This design was run with a modified .lib file in place of the original IHP SG13G2 PDK's. Gate delays, capacitances and power were changed (see the excerpt below), so these are not the results of the original IHP SG13G2. The PDK's .lef, .gds and wire RC files are unchanged.

File: config.mk
export PLATFORM = ihp-sg13g2
export DESIGN_NAME = reg_file16
export DESIGN_NICKNAME = d
export VERILOG_FILES = /design/src/rtl/mips_pkg.sv /design/src/rtl/reg_scoreboard.sv /design/src/rtl/reg_file16.sv
export SDC_FILE = /design/constraint.sdc
export NUM_CORES = 1
export LEC_CHECK = 0
export BUFFER_PORTS_ARGS = -buffer_cell sg13g2_buf_4
export CAP_MARGIN = 20
export CELL_PAD_IN_SITES_DETAIL_PLACEMENT = 1
export CELL_PAD_IN_SITES_GLOBAL_PLACEMENT = 1
export CORE_MARGIN = 22
export CORE_UTILIZATION = 50
export CTS_BUF_LIST = sg13g2_buf_4
export DETAILED_ROUTE_END_ITERATION = 8
export LIB_FILES = /design/modified/sg13g2_stdcell_typ_1p20V_25C.lib
export PLACE_DENSITY_LB_ADDON = 0.2
export SETUP_SLACK_MARGIN = 0.02
export SLEW_MARGIN = 40
export SYNTH_ARGS = -nofsm -noshare
export SYNTH_HDL_FRONTEND = slang
export SYNTH_SLANG_ARGS = --single-unit
File: constraint.sdc
create_clock -name clk -period 3.4 [get_ports clk]
set_input_delay 0.68 -clock clk [delete_from_list [all_inputs] [get_ports clk]]
set_output_delay 0.68 -clock clk [all_outputs]
set_load 0.01 [all_outputs]
File: src/rtl/mips_pkg.sv
// mips_pkg
//   Shared types and helpers for the register-file slice.
//   NREG     : number of architectural registers.
//   REG_ZERO : index of the hard-wired zero register.
//   reg_idx_t: 4-bit register index.
//   reg_sel_t: 16-bit one-hot register select.
//   is_onehot16: true when exactly one select bit is set.
package mips_pkg;

  localparam int NREG     = 16;
  localparam int REG_ZERO = 0;

  typedef logic [3:0]      reg_idx_t;
  typedef logic [NREG-1:0] reg_sel_t;

  // A value with exactly one bit set is non-zero and has no bit left
  // once its lowest set bit is cleared.
  function automatic logic is_onehot16(input reg_sel_t sel);
    return (sel != '0) && ((sel & (sel - reg_sel_t'(1))) == '0);
  endfunction

endpackage

File: src/rtl/reg_scoreboard.sv
// reg_scoreboard
//   Pending-write tracking for the register file and hazard detection.
//   Ports:
//     clk, rst_n     : clock, asynchronous active-low reset
//     i_wr_valid     : a well-formed writeback happens this cycle
//     i_wr_sel       : one-hot writeback destination
//     i_issue_valid  : a well-formed register-writing instruction issues
//     i_issue_sel    : one-hot destination of the issuing instruction
//     i_rs, i_rt     : source register indices
//     i_rs_used/rt   : the issuing instruction reads rs / rt
//     o_stall        : combinational hazard, issue stage must hold
module reg_scoreboard
  import mips_pkg::*;
(
  input  logic     clk,
  input  logic     rst_n,
  input  logic     i_wr_valid,
  input  reg_sel_t i_wr_sel,
  input  logic     i_issue_valid,
  input  reg_sel_t i_issue_sel,
  input  reg_idx_t i_rs,
  input  reg_idx_t i_rt,
  input  logic     i_rs_used,
  input  logic     i_rt_used,
  output logic     o_stall
);

  // Bit 0 is always held at zero so that the zero register never stalls.
  reg_sel_t r_busy;
  reg_sel_t w_clr;
  reg_sel_t w_set;
  reg_sel_t w_busy_next;
  logic     w_rs_hz;
  logic     w_rt_hz;

  assign w_clr = i_wr_valid ? i_wr_sel : '0;

  // A writeback in the same cycle resolves the hazard through the bypass.
  assign w_rs_hz = i_rs_used && r_busy[i_rs] && !w_clr[i_rs];
  assign w_rt_hz = i_rt_used && r_busy[i_rt] && !w_clr[i_rt];
  assign o_stall = w_rs_hz || w_rt_hz;

  // A stalled issue has not really issued, so it must not mark anything.
  assign w_set = (i_issue_valid && !o_stall) ? i_issue_sel : '0;

  // Set is applied after clear: a new writer to the same register is still
  // outstanding even though the older one retires this cycle.
  assign w_busy_next = ((r_busy & ~w_clr) | w_set) & ~reg_sel_t'(1);

  // NOTE: sequential state uses non-blocking assignments so every flop
  // samples pre-edge values regardless of statement order.
  always_ff @(posedge clk or negedge rst_n) begin
    if (!rst_n) begin
      r_busy <= '0;
    end else begin
      r_busy <= w_busy_next;
    end
  end

endmodule

File: src/rtl/reg_file16.sv
// reg_file16
//   Sixteen-entry register file with write-to-read bypass, a pending-write
//   scoreboard and a sticky malformed-select flag.
//   Ports:
//     clk, reset        : clock, asynchronous active-low reset
//     regWrite          : writeback enable
//     decOut            : one-hot writeback select
//     writeData         : writeback data
//     rs, rt            : source register indices
//     rsUsed, rtUsed    : instruction reads rs / rt
//     issueValid        : a register-writing instruction issues
//     issueDec          : one-hot destination of that instruction
//     regRs, regRt      : operand read data (combinational)
//     stall             : hazard on an outstanding write
//     decErr            : sticky malformed-select flag
module reg_file16
  import mips_pkg::*;
#(
  parameter int DATA_W = 32
) (
  input  logic              clk,
  input  logic              reset,
  input  logic              regWrite,
  input  reg_sel_t          decOut,
  input  logic [DATA_W-1:0] writeData,
  input  reg_idx_t          rs,
  input  reg_idx_t          rt,
  input  logic              rsUsed,
  input  logic              rtUsed,
  input  logic              issueValid,
  input  reg_sel_t          issueDec,
  output logic [DATA_W-1:0] regRs,
  output logic [DATA_W-1:0] regRt,
  output logic              stall,
  output logic              decErr
);

  logic [DATA_W-1:0] r_regs [NREG];
  logic              r_dec_err;
  logic              w_wr_ok;
  logic              w_sel_err;

  assign w_wr_ok   = regWrite && is_onehot16(decOut);
  assign w_sel_err = (regWrite   && !is_onehot16(decOut)) ||
                     (issueValid && !is_onehot16(issueDec));

  // NOTE: the storage is a flop array rather than a RAM macro, so it can
  // take the asynchronous clear that guarantees zeros after reset.
  // Entry 0 is cleared and never written; it folds to a constant.
  always_ff @(posedge clk or negedge reset) begin
    if (!reset) begin
      for (int i = 0; i < NREG; i++) r_regs[i] <= '0;
    end else if (w_wr_ok) begin
      for (int i = 1; i < NREG; i++) begin
        if (decOut[i]) r_regs[i] <= writeData;
      end
    end
  end

  always_ff @(posedge clk or negedge reset) begin
    if (!reset) begin
      r_dec_err <= 1'b0;
    end else if (w_sel_err) begin
      r_dec_err <= 1'b1;
    end
  end

  assign decErr = r_dec_err;

  // Bypass is suppressed while in reset so reads are zero throughout.
  // NOTE: each always_comb output gets a default first so no latch forms.
  always_comb begin
    regRs = '0;
    if (reset && rs != reg_idx_t'(REG_ZERO)) begin
      if (w_wr_ok && decOut[rs]) regRs = writeData;
      else                       regRs = r_regs[rs];
    end
  end

  always_comb begin
    regRt = '0;
    if (reset && rt != reg_idx_t'(REG_ZERO)) begin
      if (w_wr_ok && decOut[rt]) regRt = writeData;
      else                       regRt = r_regs[rt];
    end
  end

  // Malformed issue selects are dropped here so they never mark busy bits.
  reg_scoreboard u_scoreboard (
    .clk           (clk),
    .rst_n         (reset),
    .i_wr_valid    (w_wr_ok),
    .i_wr_sel      (decOut),
    .i_issue_valid (issueValid && is_onehot16(issueDec)),
    .i_issue_sel   (issueDec),
    .i_rs          (rs),
    .i_rt          (rt),
    .i_rs_used     (rsUsed),
    .i_rt_used     (rtUsed),
    .o_stall       (stall)
  );

endmodule

File: ihp-sg13g2_excerpts/config.mk
# Some lines of ihp-sg13g2/config.mk
# The design's config.mk overrides what is set with ?=.
export DONT_USE_CELLS += \
sg13g2_lgcp_1 \
sg13g2_sighold \
sg13g2_slgcp_1 \
sg13g2_dfrbp_2
export MIN_ROUTING_LAYER    ?= Metal2
export MAX_ROUTING_LAYER    ?= Metal5
File: ihp-sg13g2_excerpts/tech.lef
# Some lines of ihp-sg13g2/lef/sg13g2_tech.lef
LAYER Metal1
  TYPE ROUTING ;
  DIRECTION HORIZONTAL ;
  PITCH 0.42 ;
  WIDTH 0.16 ;
END Metal1
LAYER Metal2
  TYPE ROUTING ;
  DIRECTION VERTICAL ;
  PITCH 0.48 ;
  WIDTH 0.20 ;
END Metal2
LAYER Metal3
  TYPE ROUTING ;
  DIRECTION HORIZONTAL ;
  PITCH 0.42 ;
  WIDTH 0.20 ;
END Metal3
LAYER Metal4
  TYPE ROUTING ;
  DIRECTION VERTICAL ;
  PITCH 0.48 ;
  WIDTH 0.20 ;
END Metal4
LAYER Metal5
  TYPE ROUTING ;
  DIRECTION HORIZONTAL ;
  PITCH 0.42 ;
  WIDTH 0.20 ;
END Metal5
# Some lines of ihp-sg13g2/lef/sg13g2_stdcell.lef
SITE CoreSite
  CLASS CORE ;
  SIZE 0.48 BY 3.78 ;
END CoreSite
File: ihp-sg13g2_excerpts/setRC.tcl
# Some lines of ihp-sg13g2/setRC.tcl
# kohm/um and pF/um, for estimates until the routed wires are extracted.
set_layer_rc -layer Metal2 -resistance 2.53519E-03 -capacitance 1.69121E-04
set_layer_rc -layer Metal3 -resistance 1.54329E-03 -capacitance 1.82832E-04
set_layer_rc -layer Metal4 -resistance 6.31424E-04 -capacitance 1.66454E-04
set_layer_rc -layer Metal5 -resistance 6.84051E-04 -capacitance 8.57431E-05
set_wire_rc -signal -resistance 2.07259E-03 -capacitance 1.73072E-04
set_wire_rc -clock -resistance 2.48603E-03 -capacitance 1.44812E-04
File: ihp-sg13g2_excerpts/modified/cells.lib
/* modified .lib (not the original values) */
/* Excerpt of the modified library that the flow read. Cells: for some kinds of gate, the type with
   the most total area after synthesis (run 1). It also covers part of the worst setup path after
   layout (run 1). Delay tables are given for some arcs of that path, cut to the rows and columns
   near its slews and loads. The other tables are samples, cut to their first index points.
   Everything else is left out. */
/* /design/modified/sg13g2_stdcell_typ_1p20V_25C.lib (modified) */
library (sg13g2_stdcell_typ_1p20V_25C) {
  delay_model : table_lookup;
  capacitive_load_unit (1,pf);
  leakage_power_unit : "1pW";
  time_unit : "1ns";
  voltage_unit : "1V";
  nom_voltage : 1.2;
  power_lut_template (POWER_7x7ds1) {
    variable_1 : input_transition_time;
    variable_2 : total_output_net_capacitance;
  }
  lu_table_template (TIMING_DELAY_7x7ds1) {
    variable_1 : input_net_transition;
    variable_2 : total_output_net_capacitance;
  }
  power_lut_template (passive_POWER_7x1ds1) {
    variable_1 : input_transition_time;
  }
  cell (sg13g2_a22oi_1) {
    area : 10.8486;
    cell_leakage_power : 69.4325;
    pin (Y) {
      direction : "output";
      function : "!((A1*A2)+(B1*B2))";
      timing () {
        related_pin : "A1";
        timing_sense : negative_unate;
        timing_type : combinational;
        cell_rise (TIMING_DELAY_7x7ds1) {
          index_1 ("0.0186, 0.0966");
          index_2 ("0.001, 0.0234, 0.039");
          values ( \
            "0.0319044, 0.109474, 0.162687", \
            "0.0483965, 0.129125, 0.182558" \
          );
        }
      }
    }
    pin (A1) {
      direction : "input";
      capacitance : 0.0033519;
      rise_capacitance : 0.00332702;
      fall_capacitance : 0.00337678;
    }
    pin (A2) {
      direction : "input";
      capacitance : 0.00334335;
      rise_capacitance : 0.00339882;
      fall_capacitance : 0.00328788;
    }
    pin (B1) {
      direction : "input";
      capacitance : 0.0032809;
      rise_capacitance : 0.00342905;
      fall_capacitance : 0.00313276;
    }
    pin (B2) {
      direction : "input";
      capacitance : 0.00325662;
      rise_capacitance : 0.00332509;
      fall_capacitance : 0.00318816;
    }
  }
  cell (sg13g2_and2_1) {
    area : 9.072;
    cell_leakage_power : 110.088;
    pin (X) {
      direction : "output";
      function : "(A*B)";
      timing () {
        related_pin : "A";
        timing_sense : positive_unate;
        timing_type : combinational;
        cell_fall (TIMING_DELAY_7x7ds1) {
          index_1 ("0.0186, 0.0966");
          index_2 ("0.001, 0.0234, 0.039");
          values ( \
            "0.0360835, 0.0718707, 0.0942221", \
            "0.05756, 0.0942394, 0.116681" \
          );
        }
      }
    }
    pin (A) {
      direction : "input";
      capacitance : 0.00272054;
      rise_capacitance : 0.00272248;
      fall_capacitance : 0.00271859;
    }
    pin (B) {
      direction : "input";
      capacitance : 0.00271365;
      rise_capacitance : 0.00277077;
      fall_capacitance : 0.00265653;
    }
  }
  cell (sg13g2_buf_1) {
    area : 7.2576;
    cell_leakage_power : 81.6346;
    pin (X) {
      direction : "output";
      function : "A";
      internal_power () {
        related_pin : "A";
        rise_power (POWER_7x7ds1) {
          index_1 ("0.0186, 0.0966, 0.174");
          index_2 ("0.001, 0.0234");
          values ( \
            "0.00537155, 0.00575695", \
            "0.00511647, 0.00543236", \
            "0.00515218, 0.00538392" \
          );
        }
      }
    }
    pin (A) {
      direction : "input";
      capacitance : 0.00190125;
      rise_capacitance : 0.00192589;
      fall_capacitance : 0.0018766;
    }
  }
  cell (sg13g2_buf_2) {
    area : 9.072;
    pin (X) {
      direction : "output";
      function : "A";
      timing () {
        related_pin : "A";
        timing_sense : positive_unate;
        timing_type : combinational;
        cell_rise (TIMING_DELAY_7x7ds1) {
          index_1 ("0.0966, 0.174, 0.3294, 0.6408, 1.263");
          index_2 ("0.001, 0.0468, 0.078, 0.1296, 0.216");
          values ( \
            "0.0579752, 0.102128, 0.129233, 0.173811, 0.248314", \
            "0.0729945, 0.118066, 0.145212, 0.189846, 0.264374", \
            "0.094731, 0.142425, 0.169129, 0.213503, 0.287835", \
            "0.124581, 0.178404, 0.204828, 0.248758, 0.322887", \
            "0.164976, 0.228446, 0.255386, 0.29902, 0.372687" \
          );
        }
      }
    }
    pin (A) {
      direction : "input";
      capacitance : 0.00220018;
      rise_capacitance : 0.00223692;
      fall_capacitance : 0.00216344;
    }
  }
  cell (sg13g2_buf_4) {
    area : 14.5152;
    pin (X) {
      direction : "output";
      function : "A";
      timing () {
        related_pin : "A";
        timing_sense : positive_unate;
        timing_type : combinational;
        cell_rise (TIMING_DELAY_7x7ds1) {
          index_1 ("0.0186, 0.0966, 0.174");
          index_2 ("0.001, 0.0936, 0.156");
          values ( \
            "0.0439349, 0.0908126, 0.118106", \
            "0.0697884, 0.117399, 0.144551", \
            "0.0880828, 0.137227, 0.164274" \
          );
        }
      }
    }
    pin (A) {
      direction : "input";
      capacitance : 0.00310981;
      rise_capacitance : 0.00324173;
      fall_capacitance : 0.00297789;
    }
  }
  cell (sg13g2_dfrbpq_1) {
    area : 48.9888;
    cell_leakage_power : 398.202;
    pin (Q) {
      direction : "output";
      function : "IQ";
      timing () {
        related_pin : "CLK";
        timing_sense : non_unate;
        timing_type : rising_edge;
        cell_rise (TIMING_DELAY_7x7ds1) {
          index_1 ("0.0186, 0.0966, 0.174");
          index_2 ("0.001, 0.0234");
          values ( \
            "0.106292, 0.150658", \
            "0.13184, 0.176597", \
            "0.149295, 0.19397" \
          );
        }
      }
    }
    pin (CLK) {
      direction : "input";
      capacitance : 0.00337901;
      rise_capacitance : 0.00362261;
      fall_capacitance : 0.00309481;
      internal_power () {
        rise_power (passive_POWER_7x1ds1) {
          index_1 ("0.0186, 0.0966");
          values ( \
            "0.010384, 0.0100209" \
          );
        }
      }
    }
    pin (D) {
      direction : "input";
      capacitance : 0.00173194;
      rise_capacitance : 0.00171963;
      fall_capacitance : 0.00174426;
    }
    pin (RESET_B) {
      direction : "input";
      capacitance : 0.00620573;
      rise_capacitance : 0.00621784;
      fall_capacitance : 0.00619562;
    }
    ff (IQ,IQN) {
      clear : "RESET_B'";
      clocked_on : "CLK";
      next_state : "D";
    }
  }
  cell (sg13g2_inv_1) {
    area : 5.4432;
    cell_leakage_power : 36.5419;
    pin (Y) {
      direction : "output";
      function : "!(A)";
      timing () {
        related_pin : "A";
        timing_sense : negative_unate;
        timing_type : combinational;
        cell_rise (TIMING_DELAY_7x7ds1) {
          index_1 ("0.0186, 0.0966");
          index_2 ("0.001, 0.0234");
          values ( \
            "0.0146009, 0.0602768", \
            "0.0282817, 0.0904391" \
          );
        }
      }
    }
    pin (A) {
      direction : "input";
      capacitance : 0.00352696;
      rise_capacitance : 0.00359062;
      fall_capacitance : 0.00346332;
    }
  }
  cell (sg13g2_mux4_1) {
    area : 38.1024;
    cell_leakage_power : 255.736;
    pin (X) {
      direction : "output";
      function : "(A0*(!S0*!S1))+(A1*(S0*!S1))+(A2*(!S0*S1))+(A3*(S0*S1))";
      timing () {
        related_pin : "A0";
        timing_sense : positive_unate;
        timing_type : combinational;
        cell_rise (TIMING_DELAY_7x7ds1) {
          index_1 ("0.0186, 0.0966");
          index_2 ("0.001, 0.0234, 0.039");
          values ( \
            "0.111369, 0.175912, 0.212335", \
            "0.138061, 0.202713, 0.23915" \
          );
        }
      }
      internal_power () {
        related_pin : "S1";
        rise_power (POWER_7x7ds1) {
          index_1 ("0.0186, 0.0966");
          index_2 ("0.001, 0.0234, 0.039");
          values ( \
            "0.00371823, 0.00386784, 0.00389069", \
            "0.00386493, 0.00404614, 0.00405803" \
          );
        }
      }
    }
    pin (A0) {
      direction : "input";
      capacitance : 0.00275458;
      rise_capacitance : 0.00279762;
      fall_capacitance : 0.00271153;
    }
    pin (A1) {
      direction : "input";
      capacitance : 0.00273214;
      rise_capacitance : 0.00277254;
      fall_capacitance : 0.00269175;
    }
    pin (A2) {
      direction : "input";
      capacitance : 0.00275324;
      rise_capacitance : 0.00279457;
      fall_capacitance : 0.00271191;
    }
    pin (A3) {
      direction : "input";
      capacitance : 0.00281438;
      rise_capacitance : 0.00285456;
      fall_capacitance : 0.0027742;
    }
    pin (S0) {
      direction : "input";
      capacitance : 0.00816629;
      rise_capacitance : 0.00973235;
      fall_capacitance : 0.00660023;
    }
    pin (S1) {
      direction : "input";
      capacitance : 0.00496787;
      rise_capacitance : 0.00502257;
      fall_capacitance : 0.00491317;
    }
  }
  cell (sg13g2_nand2_1) {
    area : 7.2576;
    cell_leakage_power : 33.3107;
    pin (Y) {
      direction : "output";
      function : "!(A*B)";
      timing () {
        related_pin : "B";
        timing_sense : negative_unate;
        timing_type : combinational;
        cell_fall (TIMING_DELAY_7x7ds1) {
          index_1 ("0.0186, 0.0966, 0.174");
          index_2 ("0.001, 0.0234, 0.039");
          values ( \
            "0.0336585, 0.123048, 0.184185", \
            "0.0573066, 0.158458, 0.220347", \
            "0.0710124, 0.188505, 0.253442" \
          );
        }
      }
    }
    pin (A) {
      direction : "input";
      capacitance : 0.00320338;
      rise_capacitance : 0.00324968;
      fall_capacitance : 0.00315708;
    }
    pin (B) {
      direction : "input";
      capacitance : 0.00330571;
      rise_capacitance : 0.00343659;
      fall_capacitance : 0.00317482;
    }
  }
  cell (sg13g2_nor2_1) {
    area : 7.2576;
    cell_leakage_power : 58.8757;
    pin (Y) {
      direction : "output";
      function : "!(A+B)";
    }
    pin (A) {
      direction : "input";
      capacitance : 0.00352719;
      rise_capacitance : 0.00349413;
      fall_capacitance : 0.00356025;
    }
    pin (B) {
      direction : "input";
      capacitance : 0.00338611;
      rise_capacitance : 0.00347161;
      fall_capacitance : 0.00330059;
    }
  }
  cell (sg13g2_nor3_1) {
    area : 9.072;
    pin (Y) {
      direction : "output";
      function : "!(A+B+C)";
      timing () {
        related_pin : "B";
        timing_sense : negative_unate;
        timing_type : combinational;
        cell_rise (TIMING_DELAY_7x7ds1) {
          index_1 ("0.0186, 0.0966");
          index_2 ("0.001, 0.0234, 0.039, 0.0648, 0.108");
          values ( \
            "0.0513567, 0.194519, 0.292989, 0.455144, 0.726797", \
            "0.0694677, 0.215204, 0.313939, 0.476611, 0.74875" \
          );
        }
      }
    }
    pin (A) {
      direction : "input";
      capacitance : 0.00349274;
      rise_capacitance : 0.00344535;
      fall_capacitance : 0.00354011;
    }
    pin (B) {
      direction : "input";
      capacitance : 0.00350582;
      rise_capacitance : 0.00349467;
      fall_capacitance : 0.00351698;
    }
    pin (C) {
      direction : "input";
      capacitance : 0.00336256;
      rise_capacitance : 0.00345237;
      fall_capacitance : 0.00327275;
    }
  }
  cell (sg13g2_o21ai_1) {
    area : 9.072;
    cell_leakage_power : 86.1152;
    pin (Y) {
      direction : "output";
      function : "!((A1+A2)*B1)";
      timing () {
        related_pin : "A1";
        timing_sense : negative_unate;
        timing_type : combinational;
        cell_rise (TIMING_DELAY_7x7ds1) {
          index_1 ("0.0186, 0.0966");
          index_2 ("0.001, 0.0234, 0.039");
          values ( \
            "0.0501311, 0.16772, 0.248238", \
            "0.0715112, 0.192024, 0.272754" \
          );
        }
      }
    }
    pin (A1) {
      direction : "input";
      capacitance : 0.0032704;
      rise_capacitance : 0.00336025;
      fall_capacitance : 0.00318055;
    }
    pin (A2) {
      direction : "input";
      capacitance : 0.00324038;
      rise_capacitance : 0.00342171;
      fall_capacitance : 0.00305905;
    }
    pin (B1) {
      direction : "input";
      capacitance : 0.00311334;
      rise_capacitance : 0.00320063;
      fall_capacitance : 0.00302605;
    }
  }
  cell (sg13g2_or4_1) {
    area : 14.5152;
    cell_leakage_power : 50.8847;
    pin (X) {
      direction : "output";
      function : "(A+B+C+D)";
      timing () {
        related_pin : "A";
        timing_sense : positive_unate;
        timing_type : combinational;
        cell_fall (TIMING_DELAY_7x7ds1) {
          index_1 ("0.0186, 0.0966");
          index_2 ("0.001, 0.0234, 0.039, 0.0648");
          values ( \
            "0.163966, 0.240497, 0.276632, 0.331432", \
            "0.187009, 0.263521, 0.300289, 0.35464" \
          );
        }
      }
      timing () {
        related_pin : "D";
        timing_sense : positive_unate;
        timing_type : combinational;
        cell_fall (TIMING_DELAY_7x7ds1) {
          index_1 ("0.0186, 0.0966");
          index_2 ("0.001, 0.0234");
          values ( \
            "0.123831, 0.200146", \
            "0.146587, 0.223214" \
          );
        }
      }
    }
    pin (A) {
      direction : "input";
      capacitance : 0.00235494;
      rise_capacitance : 0.00236693;
      fall_capacitance : 0.00234296;
    }
    pin (B) {
      direction : "input";
      capacitance : 0.00227241;
      rise_capacitance : 0.00230435;
      fall_capacitance : 0.00224047;
    }
    pin (C) {
      direction : "input";
      capacitance : 0.00224259;
      rise_capacitance : 0.00228899;
      fall_capacitance : 0.00219621;
    }
    pin (D) {
      direction : "input";
      capacitance : 0.00216788;
      rise_capacitance : 0.00226278;
      fall_capacitance : 0.00207299;
    }
  }
  cell (sg13g2_xnor2_1) {
    area : 14.5152;
    cell_leakage_power : 138.285;
    pin (Y) {
      direction : "output";
      function : "!(A^B)";
      timing () {
        related_pin : "A";
        timing_sense : non_unate;
        timing_type : combinational;
        cell_rise (TIMING_DELAY_7x7ds1) {
          index_1 ("0.0186, 0.0966");
          index_2 ("0.001, 0.0234");
          values ( \
            "0.0353575, 0.12117", \
            "0.0532596, 0.142079" \
          );
        }
      }
    }
    pin (A) {
      direction : "input";
      capacitance : 0.00556557;
      rise_capacitance : 0.00559843;
      fall_capacitance : 0.00553271;
    }
    pin (B) {
      direction : "input";
      capacitance : 0.00503743;
      rise_capacitance : 0.00505851;
      fall_capacitance : 0.00501634;
    }
  }
}
(results with the modified .lib)
# After elaboration in Yosys (flattened, before gate mapping)

Cells that the tools add are included.

$add $sub $neg: 2
Bitwise logic cells: 7
Reduce and logical (&&, ||, !) cells: 43
Order comparisons: 4
Muxes and demuxes: 24

Operator list:

| cell                                                       | number |
|---|---|
| binary-select mux 32 bit (select 4 bit)                    | 2 |
| 2-to-1 mux 32 bit                                          | 8 |
| bitwise AND 16 bit                                         | 3 |
| logical NOT 16 bit                                         | 2 |
| 2-to-1 mux 16 bit                                          | 2 |
| nonzero test 16 bit                                        | 2 |
| subtractor 16 x 1 -> 16 bit, second input constant         | 2 |
| AND reduction 2 bit                                        | 15 |
| binary-select mux 1 bit (select 4 bit)                     | 6 |
| NOT 16 bit                                                 | 1 |
| bitwise OR 16 bit                                          | 1 |
| logical AND 1 bit                                          | 15 |
| greater-or-equal comparator 5 bit, second input constant   | 2 |
| less-than comparator 4 x 5 -> 1 bit, second input constant | 2 |
| NOT 4 -> 5 bit                                             | 2 |
| nonzero test 4 bit                                         | 2 |
| 2-to-1 mux 1 bit                                           | 6 |
| logical NOT 1 bit                                          | 5 |
| logical OR 1 bit                                           | 2 |

Output and inout port bits: 66
Register bits: 496
Word-level logic and storage cells: 97
Bits of input ports: 78

# Longest topological paths before layout

Gate-level depths: netlist (run 1).

Depth after elaboration: 15
Depth in mapped cells: 14
Mapped depth without buffers: 8

# By module

From an unflattened synthesis (run 1), not the netlist that was laid out.

Cells, all modules: 2,134
Area total of the unflattened synthesis: 53,311.6 um^2

By module, submodules not included:

| module         | area an instance (um^2) | cells an instance | times used | sequential area each (um^2) |
|---|---|---|---|---|
| reg_file16     | 51,052.9                | 1,965             | 1          | 23,563.6 |
| reg_scoreboard | 2,258.7                 | 169               | 1          | 734.8 |

# Worst setup path before layout (run 1)

OpenSTA, ideal clock, no wires.

Path type: input to output
Start point: input rs[0]
End point: output regRs[11]
Buffers on the path: 4
Data arrival time: 1.614 ns
Cell stages on the path: 8
Path slack: 1.106 ns
Required time: 2.720 ns
Cells stage by stage: buf_2 > buf_2 > buf_1 > buf_1 > mux4_1 > mux4_1 > nor2_1 > nor3_1

Longest elaborated chain between the ends: 6
Elaborated cells on any way between the ends: 11
Classes of those cells: mux: 7; bitwise: 1; reduce/logical: 3

Ends and longest elaborated chain:

| item                                                  | line             | source |
|---|---|---|
| start, declared                                       | reg_file16.sv:26 | `input reg_idx_t rs,` |
| NOT 4 -> 5 bit (implied by the code)                  | reg_file16.sv:76 | `else regRs = r_regs[rs];` |
| binary-select mux 32 bit (select 4 bit)               | reg_file16.sv:76 |  |
| 2-to-1 mux 32 bit (implied by the code) (2 in series) | reg_file16.sv:76 |  |
| 2-to-1 mux 32 bit                                     | reg_file16.sv:75 | `if (w_wr_ok && decOut[rs]) regRs = writeData;` |
| 2-to-1 mux 32 bit *                                   | reg_file16.sv:74 | `if (reset && rs != reg_idx_t'(REG_ZERO)) begin` |
| end, declared                                         | reg_file16.sv:32 | `output logic [DATA_W-1:0] regRs,` |

Every way passes the cells marked *; elsewhere a longest branch is shown, timed or not. The select of a mux whose other input is x is not followed.

# Worst setup path in the final report (run 1)

Start point: input decOut[3]
End point: output regRt[15]

Longest elaborated chain between the ends: 8
Elaborated cells on any way between the ends: 11
Classes of those cells: add/sub: 1; mux: 4; bitwise: 1; reduce/logical: 5

Ends and longest elaborated chain:

| item                        | line             | source |
|---|---|---|
| start, declared             | reg_file16.sv:24 | `input reg_sel_t decOut,` |
| subtractor 16 x 1 -> 16 bit | mips_pkg.sv:19   | `return (sel != '0) && ((sel & (sel - reg_sel_t'(1))) == '0);` |
| bitwise AND 16 bit          | mips_pkg.sv:19   |  |
| logical NOT 16 bit          | mips_pkg.sv:19   |  |
| logical AND 1 bit           | mips_pkg.sv:19   |  |
| logical AND 1 bit           | reg_file16.sv:43 | `assign w_wr_ok = regWrite && is_onehot16(decOut);` |
| logical AND 1 bit *         | reg_file16.sv:83 | `if (w_wr_ok && decOut[rt]) regRt = writeData;` |
| 2-to-1 mux 32 bit *         | reg_file16.sv:83 |  |
| 2-to-1 mux 32 bit *         | reg_file16.sv:82 | `if (reset && rt != reg_idx_t'(REG_ZERO)) begin` |
| end, declared               | reg_file16.sv:33 | `output logic [DATA_W-1:0] regRt,` |

Marks and branches as above.

# The excerpt's cells in the synthesized netlist (run 1)

Cells by type:

| cell                          | number | area of all instances (um^2) |
|---|---|---|
| dfrbpq_1                      | 496    | 24,298.4 |
| mux4_1                        | 268    | 10,211.4 |
| buf_1                         | 183    | 1,328.1 |
| nor2_1                        | 136    | 987.0 |
| a22oi_1                       | 70     | 759.4 |
| nor3_1                        | 73     | 662.3 |
| buf_4                         | 45     | 653.2 |
| inv_1                         | 83     | 451.8 |
| o21ai_1                       | 30     | 272.2 |
| nand2_1                       | 30     | 217.7 |
| buf_2                         | 18     | 163.3 |
| or4_1                         | 4      | 58.1 |
| and2_1                        | 4      | 36.3 |
| xnor2_1                       | 2      | 29.0 |
| types not in the excerpt (18) | 633    | 11,169.4 |
| all cells                     | 2,075  | 51,297.7 |

# Worst setup path after layout (run 1), arc by arc

Loads are pin plus wire capacitance. Wire resistance can move a delay away from a plain table lookup.

Path type: input to output
Input arrival: 0.6800 ns

Arc by arc:

| cell    | arc    | edge in and out | wire delay to the input (ns) | input transition (ns) | load capacitance (pF) | arc delay (ns) | output arrival (ns) |
|---|---|---|---|---|---|---|---|
| buf_4   | A -> X | fall -> fall    | 0.0001                       | 0.0001                | 0.0208                | 0.0416         | 0.7216 |
| or4_1   | A -> X | fall -> fall    | 0.0002                       | 0.0181                | 0.0247                | 0.2432         | 0.9650 |
| or4_1   | D -> X | fall -> fall    | 0.0004                       | 0.0948                | 0.0114                | 0.1814         | 1.1468 |
| nor2_2  | B -> Y | fall -> rise    | 0.0001                       | 0.0594                | 0.0095                | 0.0507         | 1.1977 |
| nand2_1 | B -> Y | rise -> fall    | 0.0000                       | 0.0441                | 0.0067                | 0.0650         | 1.2627 |
| and2_1  | A -> X | fall -> fall    | 0.0000                       | 0.0561                | 0.0075                | 0.0570         | 1.3197 |
| nor3_1  | B -> Y | fall -> rise    | 0.0000                       | 0.0215                | 0.1056                | 0.7098         | 2.0295 |
| buf_2   | A -> X | rise -> rise    | 0.0050                       | 0.9455                | 0.0792                | 0.2289         | 2.2635 |
| buf_2   | A -> X | rise -> rise    | 0.0019                       | 0.1078                | 0.0228                | 0.0811         | 2.3464 |
| nor2_1  | A -> Y | rise -> fall    | 0.0003                       | 0.0361                | 0.0054                | 0.0302         | 2.3769 |
| nor3_1  | B -> Y | fall -> rise    | 0.0000                       | 0.0223                | 0.0059                | 0.0837         | 2.4606 |
| buf_4   | A -> X | rise -> rise    | 0.0001                       | 0.0797                | 0.0122                | 0.0699         | 2.5306 |

Data arrival time: 2.5307 ns
Required time: 2.7200 ns
Path slack: 0.1893 ns

(results with the modified .lib)
==> results.tsv, run 1 <==
stage	metric	value	unit
die	I/O pin count	144	
drt	Metal3 Wirelength	51.7	mm
worst_setup_path	CP endpoint kind	output port	
placed_design	GP Congestion	0.501	
pwr	Leakage	2180	nW
die	Die Span X	364	um
worst_setup_path	Critical R2R Capture	u_scoreboard.r_busy[4]$_DFF_PN0_	
placed_design	Port Buffer Count	143	
die	Die Area	133000	um2
drt	ANT nets after route	0	
sta	Final period util	94.4	%
final_layout	# diodes	0	
run_status	status	complete, but fails checks	
sta	pins over their fanout limit	1	
logic_synthesis	Synth Register Bits	496	
logic_synthesis	ys flop type	dfrbpq_1	
cts	post-CTS setup buffers	0	
drt	vias per inst	7.55	
drt	1st-iter DRT viols	1024	
sta	worst-margin pin slew	0.945	ns
pwr	total power draw	11.1	mW
final_layout	most common cell after layout, fill and taps aside	mux2_1	
logic_synthesis	Ys Warns	1	
sta	crit path time final	3.21	ns
worst_setup_path	CP Class	input port to output port	
final_layout	fin util	54.9	%
flow_run	max cap viols	0	
logic_synthesis	Net Count, Synth	2153	
cts	H-Tree Depth	4	
global_route	Metal2 usage	28.0	%
drt	via count	19100	
die	Initial Util	50.5	%
cts	CTS tree	built	
global_route	global route hottest layer	Metal2	
global_route	initial antenna violation count	1	
final_layout	Area Growth Syn to Fin	8.82	%
worst_setup_path	length in cells of the worst reg-to-reg path	9	
drt	# DRC	0	
hold_path	Hold Path Stages	2	
global_route	first-pass GRT wire length	172	mm
sta	Hold Fails Final Rpt	0	
worst_setup_path	FF-to-FF Start	u_scoreboard.r_busy[1]$_DFF_PN0_	
cts	clk buf depth	3	
global_route	GRT Util Overall	11.4	%
logic_synthesis	Post-Syn Instances	2075	
die	DIE HEIGHT	364	um
cts	Reg clk slew, reported paths	0.02	ns
logic_synthesis	post-synthesis cell area	51300	um2
pwr	Power Dens Cells	200	nW/um2
sta	clock skew	0.00460	ns
sta	RSZ-0062 raised after global routing	no	
die	n_taps	0	
sta	Slew HR	62.3	%
final_layout	share of cells above drive strength 1	12.4	%
placed_design	post-detailed-placement half-perimeter wirelength	88.4	mm
global_route	vias in the first global route	20700	
final_layout	Fillers	5807	
logic_synthesis	register area share after synthesis	47.4	%
drt	Routed WL	117	mm
die	core area	102000	um2
final_layout	fin nets	2545	
worst_setup_path	r2r setup slk	2.27	ns
hold_path	hold path startpoint	u_scoreboard.r_busy[11]$_DFF_PN0_	
sta	final count of pins violating max slew	0	
logic_synthesis	synth unique cells	32	
logic_synthesis	Avg Cell Area, Syn	24.7	um2
worst_setup_path	CP arrival	2.53	ns
sta	Hold WS	0.213	ns
sta	Setup TNS	0	ns
cts	CTS root buffer	buf_4	
die	Rows	84	
run_status	failing checks	max-fanout violations	
pwr	peak supply drop	2.41	mV
worst_setup_path	worst path required time	2.72	ns
cts	CTS buffer count	128	
cts	hold_buf cts	0	
sta	fmax	311	MHz
cts	CTS-repair resized insts	0	
global_route	GR Overflow Total	0	
drt	TritonRoute pass-1 iters	4	
final_layout	commonest non-fill, non-tap cells in the layout	mux2_1 (552), dfrbpq_1 (496), buf_1 (373)	
drt	Metal4 Wirelength	3.16	mm
global_route	Metal3 GRT Util	18.1	%
hold_path	Worst Hold End	u_scoreboard.r_busy[11]$_DFF_PN0_	
drt	Metal2 wire length	62.1	mm
global_route	Metal4 usage	0.282	%
worst_setup_path	startpoint types	input port	
drt	average wire per standard cell	46.2	um
worst_setup_path	Critical Path Fanout Max	7	
cts	Num Clock Sinks	496	
cts	Worst-Skew Late Latency	0.30	ns
hold_path	HP Class	flop to flop	
global_route	largest net degree at the start of global routing	17	
sta	final-report setup violation count	0	
## routing by layer
metal,share of wire [%],up-vias
Metal4,2.7,7
Metal3,44,387
Metal5,0.062,-
Metal1,-,9259
Metal2,53,9467
## critical path: stages
cell	delay, ns
buf_4	0.04
or4_1	0.24
or4_1	0.18
nor2_2	0.05
nand2_1	0.06
and2_1	0.06
nor3_1	0.71
buf_2	0.23
buf_2	0.08
nor2_1	0.03
nor3_1	0.08
buf_4	0.07
## cell usage after synthesis, types with 14 or more instances
cell type  instances  area [um2]
buf_1            183        1330
mux2_1           552       10000
buf_4             45         653
a22oi_1           70         759
mux4_1           268       10200
buf_8             22         519
nor3_1            73         662
inv_1             83         452
o21ai_1           30         272
nand2_1           30         218
a21oi_1           14         127
nor2_1           136         987
dfrbpq_1         496       24300
buf_2             18         163
## cell families after synthesis
group | after synthesis | synth area share (%)
buf+inv | 351 | 6.07
compound gates | 118 | 2.37
mux | 820 | 39.4
simple gates | 287 | 4.67
flops | 496 | 47.4
xor+xnor | 3 | 0.0849
## through the flow
step                      setup WS, ns  std cells  area (um2)
final                            0.189       2533       55800
after global routing            0.0595       2533       55800
after CTS                        0.170       2533       55800
after detailed placement         0.176       2337       53500
after global placement           0.184       2337       53500
after floorplan                   1.11       2075       51300
## final cells by class
class | count | area (um2) | share of cell area, %
timing repair buffer | 530 | 4910 | 8.80
multi-input combinational | 1228 | 23900 | 42.8
clock buffer | 129 | 1870 | 3.35
sequential | 496 | 24300 | 43.5
clock inverter | 67 | 405 | 0.725
inverter | 83 | 452 | 0.809
## registers in the layout, summed over array words and instances, names as in the netlist
register,cells
r_regs,480
u_scoreboard.r_busy,15
decErr,1
## where the power goes
part	switching, mW	total (mW)	internal [mW]
clock network	1.69	3.06	1.36
registers	0.000677	7.43	7.43
logic	0.395	0.657	0.261
total	2.09	11.1	9.05
## how the worst max path moves through the flow
stage | start | to | slack (ns) | cells after the start
after floorplan | rs[0] | regRs[11] | 1.11 | 8
after global placement | decOut[3] | regRt[7] | 0.18 | 11
after detailed placement | decOut[3] | regRt[7] | 0.18 | 11
after CTS | decOut[3] | regRt[7] | 0.17 | 11
after global routing | decOut[3] | regRt[7] | 0.06 | 11
final | decOut[3] | regRt[15] | 0.19 | 12
No activity file was read; power rests on OpenSTA's default activity.
==> run 2, diff against run 1 <==
--- a/config.mk
+++ b/config.mk
@@ -11,5 +11,5 @@
 export CELL_PAD_IN_SITES_GLOBAL_PLACEMENT = 1
 export CORE_MARGIN = 22
-export CORE_UTILIZATION = 50
+export CORE_UTILIZATION = 42
 export CTS_BUF_LIST = sg13g2_buf_4
 export DETAILED_ROUTE_END_ITERATION = 8
==> constraint.sdc (replaced) <==
create_clock -name clk -period 3.4 [get_ports clk]
set_input_delay 0.34 -clock clk [delete_from_list [all_inputs] [get_ports clk]]
set_output_delay 0.34 -clock clk [all_outputs]
set_load 0.01 [all_outputs]
(results with the modified .lib)
==> run 2 against run 1 <==
Against the previous run: the flow still finishes with violations (max-fanout violations); global-route usage down 1.3 points; hold slack worse by 0.074 ns; flip-flop and latch count unchanged; first-iteration DRC count down 11%; critical endpoint is now regRs[18]; highest routed layer is now Metal4.
==> results.tsv, run 2 (synthesis results as in run 1) <==
stage	metric	value	unit	change
run_status	status	complete, but fails checks		
run_status	failing checks	max-fanout violations		
pwr	peak supply drop	5.47	mV	+130%
die	Die Span X	393	um	+8.0%
cts	CTS root buffer	buf_4		
sta	Setup WS post-layout	1.13	ns	+0.944 ns
sta	fmax	441	MHz	+42%
sta	worst-margin pin slew	0.850	ns	-0.0959 ns
global_route	initial antenna violation count	0		-1
drt	Highest Signal Layer	Metal4		
placed_design	Worst Setup Slack post-DPL	1.07	ns	+0.895 ns
placed_design	number of instances in the placed design	2320		-0.73%
worst_setup_path	startpoint types	input port		
final_layout	most common cell after layout, fill and taps aside	mux2_1		
drt	Metal2 wire length	62.5	mm	+0.72%
global_route	GR Overflow Total	0		unchanged
final_layout	fin nets	2564		+0.75%
die	Die Area	155000	um2	+17%
flow_run	max cap viols	0		unchanged
final_layout	fin area	56300	um2	+0.86%
worst_setup_path	Critical Path Fanout Max	8		+1
drt	via count	18900		-1.3%
drt	Metal4 Wirelength	1.25	mm	-60%
drt	1st-iter DRT viols	913		-11%
cts	post-CTS setup buffers	0		unchanged
sta	clock skew	0.00532	ns	+0.000716 ns
final_layout	commonest non-fill, non-tap cells in the layout	mux2_1 (552), dfrbpq_1 (496), buf_1 (357)		
drt	Metal3 Wirelength	56.5	mm	+9.1%
final_layout	# diodes	0		unchanged
drt	ANT nets after route	0		unchanged
drt	average wire per standard cell	47.1	um	+1.9%
global_route	largest net degree at the start of global routing	17		unchanged
placed_design	Port Buffer Count	143		unchanged
sta	RSZ-0062 raised after global routing	no		
placed_design	post-detailed-placement half-perimeter wirelength	88.8	mm	+0.47%
pwr	Power Dens Cells	208	nW/um2	+4.2%
die	n_taps	0		unchanged
worst_setup_path	CP Class	input port to output port		
final_layout	Area Growth Syn to Fin	9.75	%	
sta	Slew HR	66.1	%	+3.8 points
drt	Routed WL	120	mm	+2.7%
cts	clk buf depth	4		+1
global_route	vias in the first global route	21000		+1.9%
global_route	GRT Util Overall	10.0	%	-1.3 points
cts	CTS tree	built		
final_layout	fin util	46.4	%	-8.5 points
cts	CTS-repair resized insts	0		unchanged
final_layout	non-filler instance count after layout	2553		+0.79%
cts	Worst-Skew Late Latency	0.33	ns	+0.03 ns
die	DIE HEIGHT	393	um	+8.0%
sta	Hold Fails Final Rpt	0		unchanged
cts	CTS buffer count	164		+28%
die	Rows	92		+9.5%
cts	Reg clk slew, reported paths	0.03	ns	about the same
sta	crit path time final	2.27	ns	-0.944 ns
hold_path	HP Class	input port to asynchronous set/reset pin		
placed_design	GP Congestion	0.504		+0.58%
final_layout	share of cells above drive strength 1	13.6	%	+1.2 points
die	I/O pin count	144		unchanged
worst_setup_path	length in cells of the worst reg-to-reg path	9		unchanged
drt	# DRC	0		unchanged
sta	final count of pins violating max slew	0		unchanged
final_layout	Top reg by flops	r_regs		
worst_setup_path	worst path required time	3.06	ns	+0.34 ns
cts	hold_buf cts	0		unchanged
drt	vias per inst	7.39		-2.1%
worst_setup_path	CP arrival	1.93	ns	-0.60 ns
cts	Num Clock Sinks	496		unchanged
sta	pins over their fanout limit	1		unchanged
die	Initial Util	42.3	%	-8.2 points
cts	H-Tree Depth	5		+1
final_layout	number of flip-flops under the largest register name	480		unchanged
sta	Setup TNS	0	ns	unchanged
pwr	Leakage	3080	nW	+41%
placed_design	placed cell areas	53400	um2	-0.23%
sta	Final period util	66.7	%	-28 points
drt	TritonRoute pass-1 iters	4		unchanged
worst_setup_path	CP endpoint kind	output port		
die	core area	121000	um2	+19%
global_route	first-pass GRT wire length	177	mm	+3.0%
sta	final-report setup violation count	0		unchanged
[run 2: final timing paths]
check                      slack, ns                                 to                               from
min in group clk                0.14   u_scoreboard.r_busy[4]$_DFF_PN0_                        issueDec[4]
max reg2reg                     2.29   u_scoreboard.r_busy[2]$_DFF_PN0_   u_scoreboard.r_busy[6]$_DFF_PN0_
min reg2reg                     0.21  u_scoreboard.r_busy[14]$_DFF_PN0_  u_scoreboard.r_busy[14]$_DFF_PN0_
max in group asynchronous       1.77            r_regs[110]$_DFFE_PN0P_                              reset
max                             1.13                          regRs[18]                              rs[2]
min                             0.14                 decErr$_DFFE_PN0P_                              reset
[run 2: through the flow]
| step | hold WS (ns) | power (mW) |
|---|---|---|
| 6_report | 0.139 | 11.7 |
| 3_5_place_dp | 0.211 | 8.15 |
| 5_1_grt | 0.0607 | 12.1 |
| 2_1_floorplan | 0.193 | 7.87 |
| 4_1_cts | 0.0970 | 11.7 |
| 3_3_place_gp | 0.205 | 8.14 |
[run 2: worst max-delay path, cell delays in order]
cell      delay, ns
buf_4          0.07
buf_1          0.13
buf_2          0.16
nand2b_1       0.08
o21ai_1        0.08
nor2_1         0.04
o21ai_1        0.09
and2_1         0.07
or3_1          0.26
buf_1          0.25
buf_1          0.15
nor2_1         0.04
nor3_1         0.07
buf_4          0.07
[run 2: layer usage]
metal   vias up  global-route usage, %
Metal1     9291                      -
Metal2     9409                   23.6
Metal3      166                   17.1
Metal4        0                 0.0653
Metal5        -                      0
[run 2: area by class of cell]
| type | count | area [um2] |
|---|---|---|
| multi-input cells | 1228 | 23900 |
| fillers | 7334 | 65100 |
| inverters | 83 | 452 |
| clock inverters | 56 | 312 |
| repair buffers | 513 | 4780 |
| clock buffers | 177 | 2570 |
| flip-flops and latches | 496 | 24300 |
[run 2: where the power goes]
group	internal (mW)	total, mW	switching, mW
clock network	1.83	3.63	1.79
logic	0.261	0.655	0.395
registers	7.43	7.43	0.000677
total	9.52	11.7	2.19
